**src/rtl/instr_encoder.sv**
```systemverilog
// rtl/instr_encoder.sv - LEGv8 field packer writing encoded words into imem
// Optional range checking of immediates is compiled in with INSTR_ENC_RANGE_CHK_EN.
module instr_encoder #(
  parameter  int N     = 64,
  parameter  int DEPTH = 64,
  localparam int AW    = $clog2(DEPTH)
) (
  input  logic          clk,
  input  logic          reset_n,
  input  logic          clear,
  input  logic          in_valid,
  output logic          in_ready,
  input  logic [2:0]    fmt,
  input  logic [4:0]    rd,
  input  logic [4:0]    rn,
  input  logic [4:0]    rm,
  input  logic [N-1:0]  imm,
  output logic          imem_we,
  output logic [AW-1:0] imem_addr,
  output logic [31:0]   imem_wdata,
  output logic          full,
  output logic          err,
  output logic [7:0]    err_count
);

`ifdef INSTR_ENC_RANGE_CHK_EN
  localparam bit RANGE_CHK = 1'b1;
`else
  localparam bit RANGE_CHK = 1'b0;
`endif

  localparam logic [10:0] OP_ADD  = 11'h458;
  localparam logic [10:0] OP_SUB  = 11'h658;
  localparam logic [10:0] OP_AND  = 11'h450;
  localparam logic [10:0] OP_ORR  = 11'h550;
  localparam logic [10:0] OP_LDUR = 11'h7C2;
  localparam logic [10:0] OP_STUR = 11'h7C0;
  localparam logic [7:0]  OP_CBZ  = 8'hB4;

  localparam logic signed [N-1:0] D_MIN  = -256;
  localparam logic signed [N-1:0] D_MAX  = 255;
  localparam logic signed [N-1:0] CB_MIN = -262144;
  localparam logic signed [N-1:0] CB_MAX = 262143;

  localparam logic [AW-1:0] LAST_ADDR = AW'(DEPTH - 1);

  typedef enum logic {IDLE, WRITE} state_t;

  state_t          state_q;
  logic [AW-1:0]   wr_ptr_q;
  logic [31:0]     word_q;
  logic            full_q;
  logic            err_q;
  logic [7:0]      err_count_q;

  logic [31:0]     enc_word_d;
  logic            bad_fmt;
  logic            range_fail;
  logic            reject;
  logic signed [N-1:0] imm_s;

  assign imm_s = $signed(imm);

  // Pack the fields for the selected format and flag bundles that must not be written
  always_comb begin
    enc_word_d = '0;
    bad_fmt    = 1'b0;
    range_fail = 1'b0;
    case (fmt)
      3'd0: enc_word_d = {OP_ADD, rm, 6'b0, rn, rd};
      3'd1: enc_word_d = {OP_SUB, rm, 6'b0, rn, rd};
      3'd2: enc_word_d = {OP_AND, rm, 6'b0, rn, rd};
      3'd3: enc_word_d = {OP_ORR, rm, 6'b0, rn, rd};
      3'd4: begin
        enc_word_d = {OP_LDUR, imm[8:0], 2'b00, rn, rd};
        range_fail = (imm_s < D_MIN) || (imm_s > D_MAX);
      end
      3'd5: begin
        enc_word_d = {OP_STUR, imm[8:0], 2'b00, rn, rd};
        range_fail = (imm_s < D_MIN) || (imm_s > D_MAX);
      end
      3'd6: begin
        enc_word_d = {OP_CBZ, imm[18:0], rd};
        range_fail = (imm_s < CB_MIN) || (imm_s > CB_MAX);
      end
      default: bad_fmt = 1'b1;
    endcase
    reject = bad_fmt || (RANGE_CHK && range_fail);
  end

  assign in_ready   = (state_q == IDLE) && !full_q && !clear;
  // clear kills a pending strobe combinationally; reset does so through state_q
  assign imem_we    = (state_q == WRITE) && !clear;
  assign imem_addr  = wr_ptr_q;
  assign imem_wdata = word_q;
  assign full       = full_q;
  assign err        = err_q;
  assign err_count  = err_count_q;

  // Accept/encode/write sequencing with write pointer, full flag and reject bookkeeping
  always_ff @(posedge clk or negedge reset_n) begin
    if (!reset_n) begin
      state_q     <= IDLE;
      wr_ptr_q    <= '0;
      word_q      <= '0;
      full_q      <= 1'b0;
      err_q       <= 1'b0;
      err_count_q <= '0;
    end else if (clear) begin
      state_q     <= IDLE;
      wr_ptr_q    <= '0;
      full_q      <= 1'b0;
      err_q       <= 1'b0;
      err_count_q <= '0;
    end else begin
      err_q <= 1'b0;
      case (state_q)
        IDLE: begin
          if (in_valid && in_ready) begin
            if (reject) begin
              err_q <= 1'b1;
              if (err_count_q != 8'hFF) err_count_q <= err_count_q + 8'd1;
            end else begin
              word_q  <= enc_word_d;
              state_q <= WRITE;
            end
          end
        end
        WRITE: begin
          state_q <= IDLE;
          // the last slot sets full and the pointer stays put rather than wrapping
          if (wr_ptr_q == LAST_ADDR) full_q   <= 1'b1;
          else                       wr_ptr_q <= wr_ptr_q + 1'b1;
        end
        default: state_q <= IDLE;
      endcase
    end
  end

endmodule

```
**config.mk**
```make
export PLATFORM = asap7
export DESIGN_NAME = instr_encoder
export DESIGN_NICKNAME = d
export VERILOG_FILES = /design/src/rtl/instr_encoder.sv
export SDC_FILE = /design/constraint.sdc
export NUM_CORES = 1
export LEC_CHECK = 0
export BUFFER_PORTS_ARGS = -buffer_cell BUFx2_ASAP7_75t_R
export CAP_MARGIN = 20
export CORE_UTILIZATION = 45
export CORNER = BC
export DETAILED_ROUTE_END_ITERATION = 12
export PLACE_DENSITY_LB_ADDON = 0.08
export SYNTH_ARGS = -nofsm -noshare
export SYNTH_HDL_FRONTEND = slang
export SYNTH_SLANG_ARGS = --single-unit
```
**constraint.sdc**
```tcl
# times in ps, capacitances in fF
create_clock -name clk -period 245 [get_ports clk]
set_input_delay 24.5 -clock clk [delete_from_list [all_inputs] [get_ports clk]]
set_output_delay 24.5 -clock clk [all_outputs]
set_load 1 [all_outputs]
```
==> results of run 1 <==
-- cell type report --
type	count	area, um2	share of cell area [%]
tie cells	49	2.14	4.45
inverters	57	2.57	5.33
well taps	66	1.92	3.99
flip-flops and latches	49	18.6	38.5
repair buffers	102	7.48	15.5
multi-input cells	132	14.9	30.9
clock buffers	6	0.598	1.24
-- kinds of logic (layout without fill, tap and decap cells) --
| family | count (synthesis) | in the layout | synth area share, % |
|---|---|---|---|
| DFF | 49 | 49 | 49.8 |
| buffers and inverters | 68 | 165 | 10.2 |
| xor gates and xnor gates | 2 | 2 | 0.860 |
| other | 1 | 49 | 0.117 |
| and+or+nand+nor | 66 | 66 | 16.7 |
| AOI/OAI and AO/OA | 64 | 64 | 22.4 |
-- synth_stat cells, drive strengths merged (7+ instances only) --
| cell | number |
|---|---|
| NOR2 | 11 |
| AO32 | 13 |
| INV | 57 |
| AO31 | 7 |
| AO21 | 11 |
| AO221 | 9 |
| BUF | 11 |
| AND2 | 15 |
| OR3 | 11 |
| OR2 | 9 |
| OA21 | 8 |
| DFFASRHQN | 49 |
-- worst min-delay path by stage --
stage | from | to | cells past startpoint
floorplan | reset_n | err | 0
global placement | imem_wdata[31] | imem_wdata[31] | 1
detailed placement | imem_wdata[31] | imem_wdata[31] | 1
CTS | in_valid | imem_wdata[6] | 2
global route | in_valid | imem_wdata[7] | 2
finish | clear | err_count[7] | 2
-- metrics by stage --
step / hold slack [ps] / util (%) / setup WS [ps]
after CTS: 2.21 / 59.6 / 49.0
after global routing: 0.383 / 59.6 / 41.5
after global placement: 37.7 / 58.1 / 52.9
final: 3.30 / 59.6 / 47.7
after detailed placement: 37.0 / 58.1 / 52.1
after floorplan: 7.60 / - / 69.3
-- state kept, by name (all words and copies together), names as in the netlist --
| signal | cells |
|---|---|
| state_q | 1 |
| imem_addr | 6 |
| err_count | 8 |
| full | 1 |
| imem_wdata | 32 |
| err | 1 |
-- metal layers --
layer | part of all wire (%) | wire (um) | up-vias | global-route usage, %
M7 | 0 | 0 | - | 0
M1 | - | - | 1086 | -
M3 | 46 | 369 | 166 | 14.7
M2 | 36 | 295 | 1574 | 17.3
M6 | 0 | 0 | 0 | 0
M5 | 7.4 | 60 | 0 | 3.72
M4 | 10 | 83 | 55 | 3.38
-- worst max-delay path: stages, from the launching register on --
cell and delay, ps:
DFFASRHQNx1 60, NAND2x2 13, OR4x1 46, BUFx3 32, AO221x1 27, OA21x2 13
-- cells in the final DEF (no fill, tap or decap), types with 7 or more instances in the layout --
| master | count |
|---|---|
| BUFx2 | 104 |
| INVx1 | 55 |
| DFFASRHQNx1 | 49 |
| TIEHIx1 | 49 |
| AND2x2 | 15 |
| AO32x1 | 13 |
| NOR2x1 | 11 |
| OR3x1 | 11 |
| OR2x2 | 9 |
| AO21x1 | 9 |
| AO221x1 | 9 |
| OA21x2 | 8 |
| AO31x2 | 7 |
-- power by group through the flow --
| stage | Clock (mW) | Sequential, mW | Combinational (mW) |
|---|---|---|---|
| 3_3_place_gp | 0 | 0.280 | 0.184 |
| 3_5_place_dp | 0 | 0.281 | 0.185 |
| 4_1_cts | 0.149 | 0.274 | 0.189 |
| 2_1_floorplan | 0 | 0.279 | 0.118 |
| 6_report | 0.147 | 0.274 | 0.187 |
| 5_1_grt | 0.156 | 0.275 | 0.197 |
==> out/results.txt, run 1 <==
via count: 2881
post-synth top area share: 49.8%
Setup Viol. Count Final: 0
sequential area share after synthesis: 49.8%
Die W: 11.1 um
Comb pwr share: 30.8%
Port-buffer cells: 90
Num CTS Buffers: 5
slew margin rel.: 51.7%
Clock Path Buffers: 2
main flop type after synthesis: DFFASRHQNx1
CTS resizes: 0
Worst setup EP type: flip-flop
io pins: 136
CTS root buf: BUFx2
Mapped Cells: 250
Post-CTS Setup Bufs: 0
Max VDD drop: 3.32 mV
vias in the first global route: 2670
final std cells w/o fill: 461
Critical R2R Launch: full
die area: 123 um2
core area: 80.8 um2
Netlist cell types: 35
total clock sinks: 49
Synth Warn #: 1
cell leakage power: 20.7 nW
Fin Clk Skew: 3.97 ps
antenna cells: 0
routability congestion estimate: 0.529
Reg clk slew, reported paths: 30 ps
dpl hpwl: 604 um
Reg power frac: 45.1%
CP Class: flip-flop to flip-flop
design area: 48.2 um2
Period minus WS final: 197 ps
largest net degree at the start of global routing: 50
fin. max-slew vios: 0
total power: 0.607 mW
Yosys top cell by area: DFFASRHQNx1
grt ovf: 0
final net count: 482
internal cell power: 0.414 mW
Worst-Skew Late Latency: 41 ps
die height: 11.1 um
critical path startpoint category: flip-flop
GRT Util Overall: 7.92%
unrepaired setup endpoints after global routing: false
Initial Utilization: 46.2%
Max FO, Critical Path: 21
max-cap violations: 0
Peak Freq: 5070 MHz
vias per inst: 6.25
area grow syn2layout: 29.2%
reg-to-reg slack, setup: 48 ps
Mean Syn Cell Area: 0.149 um2
CP Capture Point: imem_wdata[13]
placed cell count: 446
drt wl/cell: 1.75 um
Worst R2R Path Depth: 5
Worst EP arrival: 236 ps
DR iter-0 viols: 99
Routed WL: 809 um
status: complete, no violations
Yosys reg bits: 49
sw power: 0.193 mW
CTS tree: done
Setup TNS Final: 0 ps
RR Endpoint: imem_wdata[13]
Switching Share: 31.8%
Hold/Removal Path Class: input port to flip-flop
CTS Hold Bufs: 9
fraction of layout cells with a size suffix above 1: 39.7%
DRT Pass-1 Iters: 4
fill cell count: 498
top post-synthesis cells by area: DFFASRHQNx1 (50%), INVx1 (6.4%), AO31x2 (4.4%)
Clk pwr share: 24.2%
Post-Place Cell Area: 46.9 um2
post-route clock period utilization: 80.5%
asr flop ratio synth: 100%
area of the mapped netlist: 37.3 um2
CP startpoint: full
Least-Margin Pin Slew: 154 ps
first-pass GRT wire length: 1.25 mm
DRC: 0
Routed Antenna Nets: 0
WP data required: 284 ps
final hold vios: 0
power per cell area: 12600 nW/um2
row count: 33
CTS H-tree depth: 2
No activity file was read; power rests on OpenSTA's default activity.
==> run 2, diff against run 1 <==
CORE_UTILIZATION = 44   (was 45)
clock period = 181 ps   (was 245 ps; I/O delays follow)
==> run 2 against run 1 <==
Global-route usage is 0.64 points higher. Final cell count is 9.5% higher. Clock power is 40% higher. Core utilization is 3.7 points higher. Setup slack worse by 45 ps. Combinational power is 47% higher. Flip-flop and latch count stayed put. Count of clock-buffer cells in the layout stayed put. First-iteration DRC count is 7.1% lower. Register-to-register slack worse by 45 ps.
==> out/results.txt, run 2 (same netlist as run 1, synthesis figures left out) <==
final hold vios: 0
M4 routed WL: 109 um
grt ovf: 0
core area: 81.8 um2
largest net degree at the start of global routing: 28
die height: 11.2 um
Peak Freq: 5620 MHz
Setup TNS Final: 0 ps
vias per inst: 6.10
final setup margin: 3.15 ps
Routed WL: 872 um
via count: 3082
fraction of layout cells with a size suffix above 1: 46.0%
CTS root buf: BUFx2
HP Start: clear
dpl hpwl: 645 um
Max VDD drop: 4.31 mV
total clock sinks: 49
Critical R2R Launch: full
routability congestion estimate: 0.521
M2 WL: 318 um
post-route clock period utilization: 98.3%
Worst setup EP type: flip-flop
CTS tree: done
final net count: 525
placed cell count: 463
WP data required: 210 ps
Least-Margin Pin Slew: 60.0 ps
Max FO, Critical Path: 14
Worst-Skew Late Latency: 42 ps
row count: 33
vias in the first global route: 2924
critical path startpoint category: flip-flop
power per cell area: 16400 nW/um2
worst hold endpoint: err
max reg flops: 32
design area: 51.8 um2
DRT Pass-1 Iters: 4
drt wl/cell: 1.73 um
antenna cells: 0
cell leakage power: 24.3 nW
Die W: 11.2 um
Fin Clk Skew: 5.26 ps
WHS: 2.68 ps
Routed Antenna Nets: 0
io pins: 136
leading cell type in the layout, fill and taps excluded: BUFx2
DRC: 0
Clock Path Buffers: 2
Num CTS Buffers: 5
commonest cells after routing, fill and taps aside: BUFx2 (129), INVx1 (55), DFFASRHQNx1 (49), TIEHIx1 (49), BUFx3 (19)
slew margin rel.: 81.3%
Reg clk slew, reported paths: 33 ps
RR Endpoint: imem_wdata[15]
Top Layer Used: M5
CP Class: flip-flop to flip-flop
fin. max-slew vios: 0
final std cells w/o fill: 505
max-cap violations: 0
Period minus WS final: 178 ps
Worst EP arrival: 207 ps
die area: 126 um2
DR iter-0 viols: 92
Hold/Removal Path Class: input port to flip-flop
Post-Place Cell Area: 48.5 um2
GRT Util Overall: 8.56%
Port-buffer cells: 90
hold path cells: 3
Initial Utilization: 45.6%
DR WL M3: 401 um
CTS H-tree depth: 2
pre-CTS setup slack: 3.59 ps
reg-to-reg slack, setup: 3 ps
unrepaired setup endpoints after global routing: false
status: complete, no violations
Setup Viol. Count Final: 0
area grow syn2layout: 38.8%
Worst R2R Path Depth: 6
first-pass GRT wire length: 1.37 mm
==> run 2: cell count changes in the layout (fill, tap and decap cells not counted) <==
cell / before / now
BUFx2: 104 / 129
BUFx3: 3 / 19
BUFx6f: 0 / 2
INVx3: 0 / 1
OR4x1: 5 / 4
OR4x2: 0 / 1
==> run 2: worst max path at each step <==
stage	start	end	cells after the start
CTS	full	err_count[4]	5
floorplan	state_q	err_count[1]	7
finish	full	imem_wdata[15]	6
global placement	full	err_count[4]	5
detailed placement	full	err_count[1]	5
global route	full	imem_wdata[15]	6
==> run 2: report_power, final <==
part	internal, mW	total [mW]	switching, mW
combinational	0.146	0.274	0.128
clock	0.0785	0.206	0.127
sequential	0.353	0.369	0.0162
total	0.578	0.849	0.271
==> run 2: area by class of cell <==
cell class	count	area (um2)
fill	477	30.0
sequential	49	18.6
multi-input combinational	132	14.9
timing repair buffer	145	11.0
inverter	57	2.57
tie	49	2.14
tap	66	1.92
clock buffer	6	0.598
clock inverter	1	0.0729
==> run 2: critical path, stage by stage (launching register included) <==
cell,delay [ps]
DFFASRHQNx1,55
NAND2x2,18
OR4x1,23
BUFx6f,19
AO221x1,17
BUFx2,13
OA21x2,15
==> run 2: metal layers <==
| layer | global-route usage (%) | vias up |
|---|---|---|
| M7 | 0 | - |
| M1 | - | 1173 |
| M2 | 19.8 | 1642 |
| M6 | 0 | 0 |
| M3 | 16.3 | 217 |
| M4 | 3.42 | 50 |
| M5 | 2.61 | 0 |
==> run 2: through the flow <==
step	total power, mW	utilization, %
after CTS	0.854	62.7
after global placement	0.637	59.3
after global routing	0.882	63.3
final	0.849	63.3
after detailed placement	0.638	59.3
after floorplan	0.537	-
==> run 2: timing repair <==
item / CTS / global route
gates cloned: 0 / 1
pin swaps: 0 / 3
endpoints found under the setup margin: 2 / 3
hold endpoints to repair: 42 / 5
hold buffers: 28 / 5
gates resized for setup: 1 / 0
setup buffers: 0 / 1
==> run 3, diff against run 2 <==
CELL_PAD_IN_SITES_DETAIL_PLACEMENT = 1   (was unset)
CELL_PAD_IN_SITES_GLOBAL_PLACEMENT = 1   (was unset)
CORE_UTILIZATION = 33   (was 44)
==> run 3 against run 2 <==
Flip-flop and latch count unchanged. Sequential share of layout area shrank 0.28 points. Largest cell class unchanged. Setup slack gained 2.4 ps. Critical path depth is the same. Largest power group unchanged. Via count increased by 0.88%. Core utilization is 16 points lower. Routed wire length increased by 12%. Clock power fell by 4%.
==> out/results.txt, run 3 (same netlist as run 1, synthesis figures left out) <==
post-route clock period utilization: 97.0%
Critical R2R Launch: full
die area: 160 um2
max-cap violations: 0
M4 GRT Util: 2.61%
Max FO, Critical Path: 7
total power: 0.842 mW
Peak Freq: 5700 MHz
grt ovf: 0
Port-buffer cells: 90
Initial Utilization: 33.5%
Worst setup EP type: flip-flop
Hold/Removal Path Class: input port to flip-flop
CTS H-tree depth: 2
Reg clk slew, reported paths: 33 ps
Routed WL: 980 um
Routed Antenna Nets: 0
unrepaired setup endpoints after global routing: false
Die W: 12.6 um
WP data required: 209 ps
CTS root buf: BUFx2
vias per inst: 6.00
largest net degree at the start of global routing: 33
final net count: 526
commonest cells after routing, fill and taps aside: BUFx2 (131), INVx1 (55), DFFASRHQNx1 (49), TIEHIx1 (49), BUFx3 (18)
fin. max-slew vios: 0
final hold vios: 0
status: complete, no violations
cell leakage power: 24.4 nW
vias in the first global route: 3081
M3 usage: 14.8%
fraction of layout cells with a size suffix above 1: 45.9%
dpl hpwl: 718 um
placed cell count: 476
critical path startpoint category: flip-flop
final std cells w/o fill: 518
worst hold endpoint: imem_wdata[28]
M2 Use GR: 16.9%
reg-to-reg slack, setup: 6 ps
Post-CTS Setup Bufs: 0
via count: 3109
design area: 52.2 um2
GRT Util Overall: 7.49%
Worst-Skew Late Latency: 42 ps
DRC: 0
HP Start: fmt[1]
CP Class: flip-flop to flip-flop
io pins: 136
Max VDD drop: 5.85 mV
Clock Path Buffers: 2
core area: 111 um2
GR peak layer: M2
hold path cells: 3
CP startpoint: full
Period minus WS final: 175 ps
slew margin rel.: 81.1%
Num CTS Buffers: 5
DRT Pass-1 Iters: 3
Fin Clk Skew: 4.06 ps
max reg flops: 32
first-pass GRT wire length: 1.53 mm
row count: 39
Post-Place Cell Area: 49.0 um2
Setup TNS Final: 0 ps
RR Endpoint: err_count[1]
CTS tree: done
leading cell type in the layout, fill and taps excluded: BUFx2
power per cell area: 16100 nW/um2
Least-Margin Pin Slew: 60.3 ps
die height: 12.6 um
Worst EP arrival: 204 ps
DR iter-0 viols: 61
routability congestion estimate: 0.524
total clock sinks: 49
drt wl/cell: 1.89 um
Setup Viol. Count Final: 0
area grow syn2layout: 39.9%
Worst R2R Path Depth: 6
antenna cells: 0
## run 3: power breakdown
part	total, mW	switching (mW)	internal (mW)
combinational	0.277	0.130	0.147
sequential	0.369	0.0155	0.353
clock	0.197	0.127	0.0696
## run 3: worst max-delay path: stages (launching register included)
cell and delay [ps]:
DFFASRHQNx1 53, NAND2x2 11, OR4x1 27, BUFx6f 17
INVx5 9, AND5x1 30, AO21x2 13
## run 3: per-layer routing
layer  share of wire [%]  routed length (um)
M2                    41                 403
M3                    48                 468
M4                   7.1                  70
M5                   3.9                  38
M6                     0                   0
M7                     0                   0
## run 3: through the flow
step           utilization, %  setup slack (ps)  hold slack, ps
6_report                 46.8              5.51            2.37
5_1_grt                  46.8             0.573          0.0361
4_1_cts                  46.6              2.40          0.0920
3_5_place_dp             44.0              7.68            27.3
3_3_place_gp             44.0              8.11            26.7
2_1_floorplan               -              5.28            1.20
## run 3: area by class of cell
class	instances	area, um2
tie	49	2.14
multi-input combinational	132	14.9
clock buffer	7	0.612
timing repair buffer	146	11.1
sequential	49	18.6
fill	796	59.3
tap	78	2.27
inverter	57	2.57
## run 3: worst max path at each step
stage                         to  slack (ps)  depth (start not counted)
global placement    err_count[1]           8                          6
detailed placement  err_count[1]           8                          6
finish              err_count[1]           6                          6
global route            in_ready         0.6                          3
floorplan           err_count[1]           5                          7
CTS                 err_count[1]           2                          6
## run 3: timing repair
item | 4_1_cts | 5_1_grt
hold buffers | 32 | 2
hold endpoints to repair | 40 | 2
resized for setup | 0 | 0
endpoints found under the setup margin | 0 | 3
